$ cat config.mk
export PLATFORM = asap7
export DESIGN_NAME = fwd_hazard_unit
export DESIGN_NICKNAME = d
export VERILOG_FILES = /design/src/rtl/fwd_hazard_unit.sv
export SDC_FILE = /design/constraint.sdc
export NUM_CORES = 1
export LEC_CHECK = 0
export BUFFER_PORTS_ARGS = -buffer_cell BUFx2_ASAP7_75t_R
export CAP_MARGIN = 40
export CORE_AREA = 1 1 7.7 7.9
export CORNER = WC
export DETAILED_ROUTE_END_ITERATION = 6
export DIE_AREA = 0 0 8.7 8.9
export GPL_TIMING_DRIVEN = 0
export PLACE_DENSITY = 0.82
export SYNTH_ARGS = -nofsm -noshare
export SYNTH_HDL_FRONTEND = slang
export SYNTH_SLANG_ARGS = --single-unit
$ cat constraint.sdc
# times in ps, capacitances in fF
create_clock -name clk -period 480 [get_ports clk]
set_input_delay 48 -clock clk [delete_from_list [all_inputs] [get_ports clk]]
set_output_delay 48 -clock clk [all_outputs]
set_load 1 [all_outputs]
$ cat src/rtl/fwd_hazard_unit.sv
// rtl/fwd_hazard_unit.sv - ID-stage forwarding select and load-use hazard detection
// Tracks in-flight destinations for DEPTH stages; youngest matching producer wins.
module fwd_hazard_unit #(
  parameter int REG_BITS   = 3,
  parameter int DEPTH      = 3,
  parameter int LOAD_STAGE = 2,
  parameter int SEL_W      = 2,
  parameter int ZERO_REG   = 0,
  parameter int CNT_W      = 16
) (
  input  logic                clk,
  input  logic                rst,
  input  logic                id_valid,
  input  logic [REG_BITS-1:0] id_rs,
  input  logic [REG_BITS-1:0] id_rt,
  input  logic                id_rs_use,
  input  logic                id_rt_use,
  input  logic                id_wr,
  input  logic [REG_BITS-1:0] id_rd,
  input  logic                id_load,
  input  logic                flush,
  output logic                stall,
  output logic [SEL_W-1:0]    fwd_rs,
  output logic [SEL_W-1:0]    fwd_rt,
  output logic [CNT_W-1:0]    stall_cnt
);

  logic [DEPTH:1]      ent_v;
  logic [DEPTH:1]      ent_wr;
  logic [DEPTH:1]      ent_ld;
  logic [REG_BITS-1:0] ent_rd [1:DEPTH];

  logic rs_zero, rt_zero, rd_zero;
  logic haz_rs, haz_rt;

  assign rs_zero = (ZERO_REG != 0) && (id_rs == '0);
  assign rt_zero = (ZERO_REG != 0) && (id_rt == '0);
  assign rd_zero = (ZERO_REG != 0) && (id_rd == '0);

  // Scan oldest to youngest so the youngest match overwrites older ones.
  always_comb begin
    fwd_rs = '0;
    fwd_rt = '0;
    haz_rs = 1'b0;
    haz_rt = 1'b0;
    for (int k = DEPTH; k >= 1; k--) begin
      if (ent_v[k] && ent_wr[k] && id_rs_use && !rs_zero && (ent_rd[k] == id_rs)) begin
        fwd_rs = SEL_W'(k);
        haz_rs = ent_ld[k] && (k < LOAD_STAGE);
      end
      if (ent_v[k] && ent_wr[k] && id_rt_use && !rt_zero && (ent_rd[k] == id_rt)) begin
        fwd_rt = SEL_W'(k);
        haz_rt = ent_ld[k] && (k < LOAD_STAGE);
      end
    end
  end

  assign stall = id_valid && !flush && (haz_rs || haz_rt);

  always_ff @(posedge clk) begin
    if (!rst) begin
      ent_v     <= '0;
      ent_wr    <= '0;
      ent_ld    <= '0;
      stall_cnt <= '0;
      for (int k = 1; k <= DEPTH; k++) begin
        ent_rd[k] <= '0;
      end
    end else begin
      for (int k = DEPTH; k >= 2; k--) begin
        ent_v[k]  <= ent_v[k-1];
        ent_wr[k] <= ent_wr[k-1];
        ent_ld[k] <= ent_ld[k-1];
        ent_rd[k] <= ent_rd[k-1];
      end
      ent_v[1]  <= id_valid && !stall && !flush;
      ent_wr[1] <= id_wr && !rd_zero;
      ent_ld[1] <= id_load;
      ent_rd[1] <= id_rd;
      if (stall && (stall_cnt != '1)) begin
        stall_cnt <= stall_cnt + CNT_W'(1);
      end
    end
  end

endmodule
==> out/results.tsv, run 1 <==
stage	metric	value	unit
global_routing	first_global_vias	1661	
logic_synthesis	ys_seq_area_share	39.5	%
clock_network	cts_tree	built	
route	wl_m4	36	um
route	ant_nets	0	
clock_network	cts_buffers	5	
clock_network	clk_latency	76	ps
timing	hold_viol_final	0	
timing	setup_viol	0	
hold_path	hp-class	input port to flip-flop	
floorplanning	die_h	8.90	um
route	m2_length	168	um
place	gp_congestion	0.510	
run_status	outcome	completed	
route	drt-vias-per-instance	6.15	
setup_path	cp-start-kind	flip-flop	
floorplanning	die_area	77.4	um2
route	post-route-drc-count	0	
finish	areaGrowthSynthToFinish	25.5	%
logic_synthesis	synth.avg_cell_area	0.134	um2
setup_path	path_buf_inv	3	
setup_path	path_delay_family	flip-flops	
clock_network	cts.clk_slew.worst_paths	49	ps
timing	fmax	2200	MHz
logic_synthesis	synth_top_area_share	39.5	%
timing	period_minus_slack	455	ps
setup_path	r2r_slack	26	ps
power	power_density	3820	nW/um2
logic_synthesis	synth_cells	176	
timing	rsz0062_at_grt	false	
global_routing	grt_pass1_wl	709	um
power	power	113	uW
power	ir_drop	1.09	mV
clock_network	cts.path.max_buffers	2	
job	drv_cap	0	
power	p_leak	0.380	uW
timing	relSlewSlack	63.3	%
clock_network	cts_sinks	32	
finish	drive_gt1_share	46.1	%
setup_path	crit_path_cell_trace	XOR2x2 > AND5x2 > OAI21x1 > INVx3 > BUFx6f > BUFx2	
timing	drv_slew	0	
global_routing	grtUsageTotal	7.28	%
route	drt-initial-drc-count	39	
timing	period_share	94.9	%
finish	num_antenna_cells	0	
global_routing	grt_remaining_overflow	0	
setup_path	end_kind	output port	
logic_synthesis	synth_nets	193	
place	port-buffer-count	37	
logic_synthesis	synthFlopType	DFFHQNx1	
logic_synthesis	ys_ff_latch	32	
clock_network	root_buffer	BUFx2	
setup_path	crit_path_max_incr_delay	106	ps
setup_path	worstPathArrival	407	ps
floorplanning	core_area	44.8	um2
route	route.m3.wl	212	um
logic_synthesis	ys_warn_count	2	
place	dp_hpwl	338	um
global_routing	grt_max_degree	11	
route	drtPass1Iterations	2	
setup_path	cp_max_fo	4	
floorplanning	rows	25	
clock_network	cts-htree-levels	2	
timing	tns	0	ps
timing	skew	7.67	ps
route	routed.top_layer	M5	
route	wl_per_cell	1.56	um
floorplanning	boundaryPins	38	
setup_path	worstSetupPathType	flip-flop to output port	
floorplanning	initial_core_util	52.7	%
finish	fillers	248	
logic_synthesis	synth.distinct_cells	27	
setup_path	worstPathRequired	432	ps
logic_synthesis	syn_area	23.6	um2
floorplanning	die_w	8.70	um
route	wl	440	um
logic_synthesis	synth-async-reset-ratio	0	%
route	vias	1735	
logic_synthesis	synth.area.top_cells	DFFHQNx1 (39%), XOR2x2 (12%), AO21x1 (4.8%)	
setup_path	cp_slowest_cell	DFFHQNx1	
logic_synthesis	synth.largest_area_cell	DFFHQNx1	
finish	layout.nets	248	
timing	worst_slew_pin_slew	117	ps
[flip-flops by register name, indices dropped and copies added, names as in the netlist]
signal     cells
stall_cnt     16
ent_rd         9
ent_v          3
ent_wr         3
ent_ld         1
[path summary, 6_finish.rpt]
| check | startpoint | to | cells past startpoint |
|---|---|---|---|
| hold / removal | id_load | ent_ld[1] | 3 |
| setup / recovery | ent_rd[0][5] | stall | 6 |
| setup reg to reg | ent_rd[0][5] | stall_cnt[3] | 7 |
| hold reg to reg | stall_cnt[15] | stall_cnt[15] | 1 |
[synth_stat cells (4+ instances only)]
| cell | number |
|---|---|
| NOR2x1 | 13 |
| AND3x1 | 5 |
| OR3x1 | 9 |
| OAI21x1 | 5 |
| AO21x1 | 13 |
| AOI21x1 | 6 |
| OR4x1 | 4 |
| DFFHQNx1 | 32 |
| AND2x2 | 6 |
| OA21x2 | 4 |
| AND5x1 | 7 |
| INVx1 | 24 |
| OA211x2 | 6 |
| BUFx2 | 5 |
| XOR2x2 | 18 |
[area by class of cell]
type	count	area, um2	area share [%]
Multi-Input combinational cell	111	12.8	43.1
Sequential cell	32	9.33	31.4
Timing Repair Buffer	48	3.50	11.8
Tap cell	50	1.46	4.91
Inverter	25	1.12	3.78
Buffer	8	0.744	2.51
Clock buffer	7	0.642	2.16
Clock inverter	1	0.0729	0.246
[what timing repair did]
item                                   4_1_cts  5_1_grt
setup endpoints to repair                    1        1
pin swaps                                    1        2
resized for setup                            0        2
gates cloned                                 0        0
setup buffers                                1        3
hold buffers                                 7        0
endpoints found under the hold margin        6        0
[logic make-up after synthesis]
| kind of cell | share of synthesized area [%] |
|---|---|
| AND/OR/NAND/NOR | 22.3 |
| flip-flops | 39.5 |
| XOR/XNOR | 12.2 |
| AO/OA/AOI/OAI | 18.1 |
| buffers and inverters | 7.89 |
[per-layer routing]
metal | vias up | GRT usage, %
M5 | 0 | 2.89
M4 | 28 | 2.70
M6 | 0 | 0
M7 | - | 0
M1 | 709 | -
M3 | 120 | 14.8
M2 | 878 | 15.0
[cell usage in the layout, fill, tap and decap left out]
cell      Yosys  routed
BUFx2         5      59
DFFHQNx1     32      32
INVx1        24      24
XOR2x2       18      18
NOR2x1       13      13
AO21x1       13      13
OR3x1         9       9
AND2x2        6       6
OA211x2       6       6
AOI21x1       6       6
AND5x1        7       5
AND3x1        5       5
OAI21x1       5       5
OA21x2        4       4
OR4x1         4       4
OR2x2         3       3
AOI211x1      3       3
AND5x2        0       2
INVx3         1       2
BUFx6f        2       2
OR5x1         2       2
AND4x1        2       2
BUFx3         1       1
OR4x2         1       1
NOR3x1        1       1
AND3x2        1       1
NAND2x1       1       1
AO31x2        1       1
BUFx10        0       1
[power by group]
| group | internal, uW | switching [uW] | leakage [uW] | total [uW] |
|---|---|---|---|---|
| Combinational | 6.89 | 4.29 | 0.285 | 11.5 |
| Sequential | 62.7 | 1.10 | 0.0835 | 63.8 |
| Clock | 17.4 | 20.6 | 0.0110 | 38.0 |
[worst register-to-register path, stage by stage (launching register included)]
cell	delay, ps
DFFHQNx1	106
XOR2x2	63
AND5x2	65
OAI21x1	26
BUFx2	51
BUFx3	51
OR3x1	53
AOI21x1	18
[per-stage QoR]
step | hold WS (ps) | util (%) | area (um2) | setup slack [ps] | instances
5_1_grt | 14.9 | 66.2 | 29.7 | 10.6 | 282
6_report | 19.2 | 66.2 | 29.7 | 24.6 | 282
3_5_place_dp | 80.7 | 62.0 | 27.8 | 21.5 | 263
2_1_floorplan | 51.3 | - | 23.6 | 46.4 | 176
3_3_place_gp | 79.4 | 62.0 | 27.8 | 20.9 | 263
4_1_cts | 18.3 | 64.9 | 29.1 | 4.82 | 279
Note: power is estimated with default switching activity, not from simulation.
==> run 2: changes to the inputs <==
--- a/config.mk
+++ b/config.mk
@@ -11,8 +11,7 @@
 export CORNER = WC
 export DETAILED_ROUTE_END_ITERATION = 6
 export DIE_AREA = 0 0 8.7 8.9
-export GPL_TIMING_DRIVEN = 0
-export PLACE_DENSITY = 0.82
+export PLACE_DENSITY = 0.83
 export SYNTH_ARGS = -nofsm -noshare
 export SYNTH_HDL_FRONTEND = slang
 export SYNTH_SLANG_ARGS = --single-unit
==> run 2 against run 1 <==
  * Combinational power shrank 4%
  * Hold slack improved by 0.27 ps
  * Final cell count shrank 1.8%
  * Critical path type unchanged
  * Largest cell class unchanged
  * Routed wire length shrank 1.6%
  * Power decreased by 0.55%
  * Critical endpoint unchanged
  * Largest power group unchanged
==> out/results.tsv, run 2 (synthesized netlist as in run 1, its figures left out) <==
stage	metric	value	unit	change
route	wl	433	um	-1.6%
finish	largest_register_ffs	16		unchanged
clock_network	cts.path.max_buffers	2		unchanged
clock_network	cts.clk_slew.worst_paths	48	ps	about the same
finish	fin_cells	277		-1.8%
route	wl_m4	49	um	+36%
route	post-route-drc-count	0		unchanged
timing	finalWorstSetupSlack	19.7	ps	-4.85 ps
route	drt-vias-per-instance	6.28		+2.1%
place	gp_congestion	0.535		+4.9%
finish	layout.nets	243		-2.0%
setup_path	worstPathArrival	412	ps	+5 ps
finish	layout_commonest_cell	BUFx2		
hold_path	hp-start	id_wr		
finish	reg_top3	stall_cnt x16, ent_rd x9		
timing	period_share	95.9	%	+1.0 points
route	vias	1740		+0.29%
run_status	outcome	completed		
timing	period_minus_slack	460	ps	+4.85 ps
setup_path	cp-start-kind	flip-flop		
power	p_seq_share	56.7	%	+0.4 points
setup_path	end_kind	output port		
power	power_density	3910	nW/um2	+2.4%
global_routing	grt_max_degree	17		+6
route	drt-initial-drc-count	32		-18%
setup_path	r2r_slack	44	ps	+18 ps
timing	worst_slew_pin_slew	225	ps	+107 ps
setup_path	worstSetupPathType	flip-flop to output port		
timing	tns	0	ps	unchanged
place	preCtsSetupSlack	52.2	ps	+30.7 ps
finish	mostFrequentLayoutCells	BUFx2 (56), DFFHQNx1 (32), INVx1 (24)		
floorplanning	die_h	8.90	um	unchanged
clock_network	cts_resized	0		unchanged
hold_path	holdPathStages	3		unchanged
route	ant_nets	0		unchanged
power	power_frac_comb	9.8	%	-0.3 points
route	routed.top_layer	M5		
timing	rsz0062_at_grt	false		
floorplanning	die_area	77.4	um2	unchanged
power	switching_share	22.7	%	-0.27 points
floorplanning	rows	25		unchanged
timing	fmax	2170	MHz	-1.1%
setup_path	cp_slowest_cell	DFFHQNx1		
floorplanning	initial_core_util	52.7	%	unchanged
clock_network	cts_sinks	32		unchanged
power	power	113	uW	-0.55%
place	dp.cells	259		-1.5%
power	switchingPower	25.6	uW	-1.7%
timing	relSlewSlack	29.8	%	-33 points
clock_network	clk_latency	76	ps	about the same
place	dp_hpwl	337	um	-0.36%
finish	drive_gt1_share	44.1	%	-2.1 points
clock_network	cts_buffers	5		unchanged
clock_network	cts-htree-levels	2		unchanged
timing	drv_slew	0		unchanged
global_routing	grtUsageTotal	7.28	%	about the same
clock_network	root_buffer	BUFx2		
floorplanning	die_w	8.70	um	unchanged
setup_path	crit_path_max_incr_delay	105	ps	about the same
setup_path	crit_path_cell_trace	XOR2x2 > AND5x1 > OAI21x1 > INVx3 > BUFx2		
finish	regMostFlops	stall_cnt		
global_routing	grt_pass1_wl	707	um	-0.28%
floorplanning	core_area	44.8	um2	unchanged
job	drv_cap	0		unchanged
setup_path	cp-startpoint	ent_rd[0][5]		
power	p_clk_share	33.6	%	about the same
route	wl_per_cell	1.56	um	+0.19%
clock_network	cts_tree	built		
global_routing	first_global_vias	1667		+0.36%
route	route.m3.wl	209	um	-1.4%
route	drtPass1Iterations	3		+1
power	internal_power	86.8	uW	-0.17%
setup_path	cp_max_fo	6		+2
setup_path	worstReg2RegStart	ent_rd[0][5]		
finish	num_antenna_cells	0		unchanged
floorplanning	boundaryPins	38		unchanged
finish	post-route-util	64.3	%	-1.9 points
timing	hold_viol_final	0		unchanged
timing	skew	7.61	ps	-0.0541 ps
timing	setup_viol	0		unchanged
setup_path	r2r_cells	6		-1
finish	areaGrowthSynthToFinish	21.8	%	
route	m2_length	150	um	-11%
hold_path	hp-class	input port to flip-flop		
power	ir_drop	0.939	mV	-14%
setup_path	worstPathRequired	432	ps	about the same
global_routing	grt_remaining_overflow	0		unchanged
place	port-buffer-count	37		unchanged
power	p_leak	0.360	uW	-5.4%
==> run 2: cell types whose count changed in the layout (fill, tap and decap cells not counted) <==
| cell | before | now |
|---|---|---|
| BUFx2 | 59 | 56 |
| AND5x1 | 5 | 7 |
| AND5x2 | 2 | 0 |
| BUFx6f | 2 | 0 |
==> run 2: metal layers <==
layer | up-vias | track usage (%)
M1 | 699 | -
M2 | 896 | 14.3
M3 | 112 | 14.7
M4 | 33 | 3.22
M5 | 0 | 3.29
M6 | 0 | 0
M7 | - | 0
==> run 2: through the flow <==
| stage | hold slack [ps] | instance area [um2] |
|---|---|---|
| 2_1_floorplan | 51.3 | 23.6 |
| 3_3_place_gp | 81.6 | 27.4 |
| 3_5_place_dp | 81.7 | 27.4 |
| 4_1_cts | 17.5 | 28.8 |
| 5_1_grt | 13.2 | 28.8 |
| 6_report | 19.5 | 28.8 |
==> run 2: final timing paths <==
check,to
setup / recovery,stall
hold / removal,ent_wr[1]
setup reg to reg,stall_cnt[1]
hold reg to reg,stall_cnt[4]
==> run 2: repair_timing <==
item / 4_1_cts / 5_1_grt
hold endpoints to repair: 6 / 0
setup endpoints to repair: 1 / 0
hold buffers: 7 / 0
setup buffers: 3 / 0
==> run 2: critical path, delay by kind of cell (launching register included) <==
family	cells	cell delay (ps)
AOI/OAI and AO/OA	1	42
xor gates and xnor gates	1	58
buffers and inverters	2	60
DFF	1	105
and+or+nand+nor	1	70
==> run 2: area by class of cell <==
type                       instances  area [um2]
sequential                        32        9.33
clock inverter                     1      0.0729
clock buffer                       7       0.642
inverter                          25        1.12
fill                             256        16.0
multi-input combinational        111        12.5
tap                               50        1.46
timing repair buffer              51        3.73
==> run 2: power by group through the flow <==
| stage | Clock, uW | Sequential, uW | Combinational [uW] |
|---|---|---|---|
| 2_1_floorplan | 0 | 66.4 | 7.08 |
| 6_report | 37.9 | 63.9 | 11.0 |
| 4_1_cts | 38.3 | 63.9 | 11.0 |
| 3_5_place_dp | 0 | 66.5 | 10.3 |
| 5_1_grt | 40.0 | 63.9 | 11.4 |
| 3_3_place_gp | 0 | 66.5 | 10.2 |
==> run 3: changes to the inputs <==
--- a/config.mk
+++ b/config.mk
@@ -7,11 +7,13 @@
 export LEC_CHECK = 0
 export BUFFER_PORTS_ARGS = -buffer_cell BUFx2_ASAP7_75t_R
 export CAP_MARGIN = 40
-export CORE_AREA = 1 1 7.7 7.9
+export CORE_AREA = 1 1 7.6 7.8
 export CORNER = WC
+export CTS_BUF_LIST = BUFx8_ASAP7_75t_R
+export CTS_CLUSTER_DIAMETER = 8
 export DETAILED_ROUTE_END_ITERATION = 6
-export DIE_AREA = 0 0 8.7 8.9
-export PLACE_DENSITY = 0.83
+export DIE_AREA = 0 0 8.6 8.8
+export PLACE_DENSITY = 0.85
 export SYNTH_ARGS = -nofsm -noshare
 export SYNTH_HDL_FRONTEND = slang
 export SYNTH_SLANG_ARGS = --single-unit
==> run 3 against run 2 <==
  * Maximum frequency increased by 1.7%
  * Via count decreased by 2.6%
  * Largest cell class unchanged
  * Cell area decreased by 0.86%
  * First-iteration DRC count decreased by 13%
  * Clock skew decreased by 4.5 ps
  * Highest routed layer unchanged
  * Non-clock buffer count decreased by 7
  * Worst setup slack improved by 7.6 ps
  * Final cell count decreased by 3.2%
  * Combinational power decreased by 7%
==> out/results.tsv, run 3 (synthesized netlist as in run 1, its figures left out) <==
stage	metric	value	unit	change
power	ir_drop	1.63	mV	+74%
floorplanning	die_w	8.60	um	-1.1%
floorplanning	core_area	42.3	um2	-5.6%
setup_path	path_delay_family	compound AO/OA/AOI/OAI gates		
hold_path	holdPathStages	2		-1
finish	mostFrequentLayoutCells	BUFx2 (44), DFFHQNx1 (32), INVx1 (25)		
floorplanning	rows	24		-4.0%
timing	tns	0	ps	unchanged
setup_path	cp_max_fo	11		+5
finish	regMostFlops	stall_cnt		
setup_path	r2r_slack	27	ps	-17 ps
place	port-buffer-count	37		unchanged
route	route.m3.wl	219	um	+4.8%
route	ant_nets	0		unchanged
route	post-route-drc-count	0		unchanged
power	power	125	uW	+11%
setup_path	crit_path_cell_trace	XOR2x2 > AND5x1 > OAI21x1 > INVx3 > BUFx2 > AO31x2 > OA211x2		
hold_path	worstHoldEndpoint	ent_v[1]		
timing	hold_viol_final	0		unchanged
timing	drv_slew	0		unchanged
route	drtPass1Iterations	3		unchanged
clock_network	cts_buffers	5		unchanged
clock_network	root_buffer	BUFx8		
place	placed_area	27.4	um2	+0.27%
finish	layout.nets	236		-2.9%
clock_network	clk_latency	66	ps	-10 ps
power	p_leak	0.358	uW	-0.51%
finish	largest_register_ffs	16		unchanged
timing	relSlewSlack	34.4	%	+4.6 points
setup_path	r2r_cells	7		+1
timing	skew	3.08	ps	-4.53 ps
finish	drive_gt1_share	41.8	%	-2.2 points
timing	rsz0062_at_grt	false		
global_routing	grt_max_degree	17		unchanged
floorplanning	boundaryPins	38		unchanged
route	wl_m4	36	um	-27%
run_status	outcome	completed		
timing	period_share	94.3	%	-1.6 points
floorplanning	die_h	8.80	um	-1.1%
setup_path	path_buf_inv	2		unchanged
finish	post-route-util	67.5	%	+3.2 points
timing	setup_viol	0		unchanged
clock_network	cts_tree	built		
place	gp_congestion	0.505		-5.8%
route	wl	430	um	-0.69%
floorplanning	die_area	75.7	um2	-2.3%
global_routing	grt_pass1_wl	703	um	-0.57%
clock_network	cts-htree-levels	2		unchanged
route	m2_length	152	um	+1.3%
job	drv_cap	0		unchanged
setup_path	worstPathArrival	499	ps	+87 ps
place	dp_hpwl	335	um	-0.56%
setup_path	end_kind	flip-flop		
finish	num_antenna_cells	0		unchanged
route	vias	1694		-2.6%
setup_path	r2r_end	stall_cnt[10]		
setup_path	worstReg2RegStart	ent_rd[0][4]		
global_routing	grtUsageTotal	7.22	%	-0.064 points
setup_path	cp_slowest_cell	DFFHQNx1		
clock_network	cts.clk_slew.worst_paths	21	ps	-26 ps
hold_path	hp-class	input port to flip-flop		
setup_path	crit_path_max_incr_delay	96	ps	-8 ps
timing	period_minus_slack	453	ps	-7.61 ps
setup_path	worstSetupPathType	flip-flop to flip-flop		
finish	fin_area	28.6	um2	-0.86%
setup_path	worstPathRequired	526	ps	+94 ps
finish	areaGrowthSynthToFinish	20.8	%	
timing	fmax	2210	MHz	+1.7%
timing	worst_slew_pin_slew	210	ps	-14.6 ps
clock_network	cts_sinks	32		unchanged
clock_network	ctsHoldBuffers	0		-7
hold_path	hp-start	id_valid		
clock_network	cts.path.max_buffers	2		unchanged
finish	layout_commonest_cell	BUFx2		
setup_path	cp-start-kind	flip-flop		
global_routing	grt_remaining_overflow	0		unchanged
floorplanning	initial_core_util	55.9	%	+3.1 points
global_routing	first_global_vias	1625		-2.5%
route	wl_per_cell	1.60	um	+2.6%
route	drt-initial-drc-count	28		-13%
finish	reg_top3	stall_cnt x16, ent_rd x9		
route	drt-vias-per-instance	6.32		+0.63%
power	power_density	4390	nW/um2	+12%
-- run 3: what timing repair did --
item | in CTS | in global routing
resized for setup | 0 | 0
endpoints found under the setup margin | 1 | 0
setup buffers | 1 | 0
-- run 3: how the worst max path moves through the flow --
stage / start / cells past startpoint / to
after CTS: ent_rd[0][4] / 7 / stall_cnt[10]
after global placement: ent_rd[0][4] / 6 / stall_cnt[15]
final: ent_rd[0][4] / 7 / stall_cnt[10]
after floorplan: ent_rd[0][4] / 8 / stall_cnt[9]
after detailed placement: ent_rd[0][4] / 6 / stall_cnt[15]
after global routing: ent_rd[0][4] / 7 / stall_cnt[10]
-- run 3: metrics by stage --
stage,setup WS (ps),hold slack (ps),instances
after floorplan,46.4,51.3,176
after global placement,53.6,80.6,259
after detailed placement,44.8,80.7,259
after CTS,27.8,8.54,268
after global routing,13.7,8.30,268
final,27.3,8.87,268
-- run 3: layout make-up --
class	instances	area, um2
multi-input cells	111	12.5
fillers	209	13.8
clock buffers	5	0.875
repair buffers	44	3.21
inverters	25	1.12
well taps	48	1.40
clock inverters	3	0.175
flip-flops and latches	32	9.33
-- run 3: routing by layer --
layer	vias to the layer above	share of wire, %	track usage [%]
M1	685	-	-
M2	876	35	14.2
M3	102	51	15.2
M4	31	8.4	2.47
M5	0	5.1	3.22
M6	0	0	0
M7	-	0	0
-- run 3: power breakdown --
group	switching (uW)	total [uW]	internal, uW
logic	3.72	10.2	6.20
registers	1.13	64.5	63.3
clock network	21.6	50.6	29.0
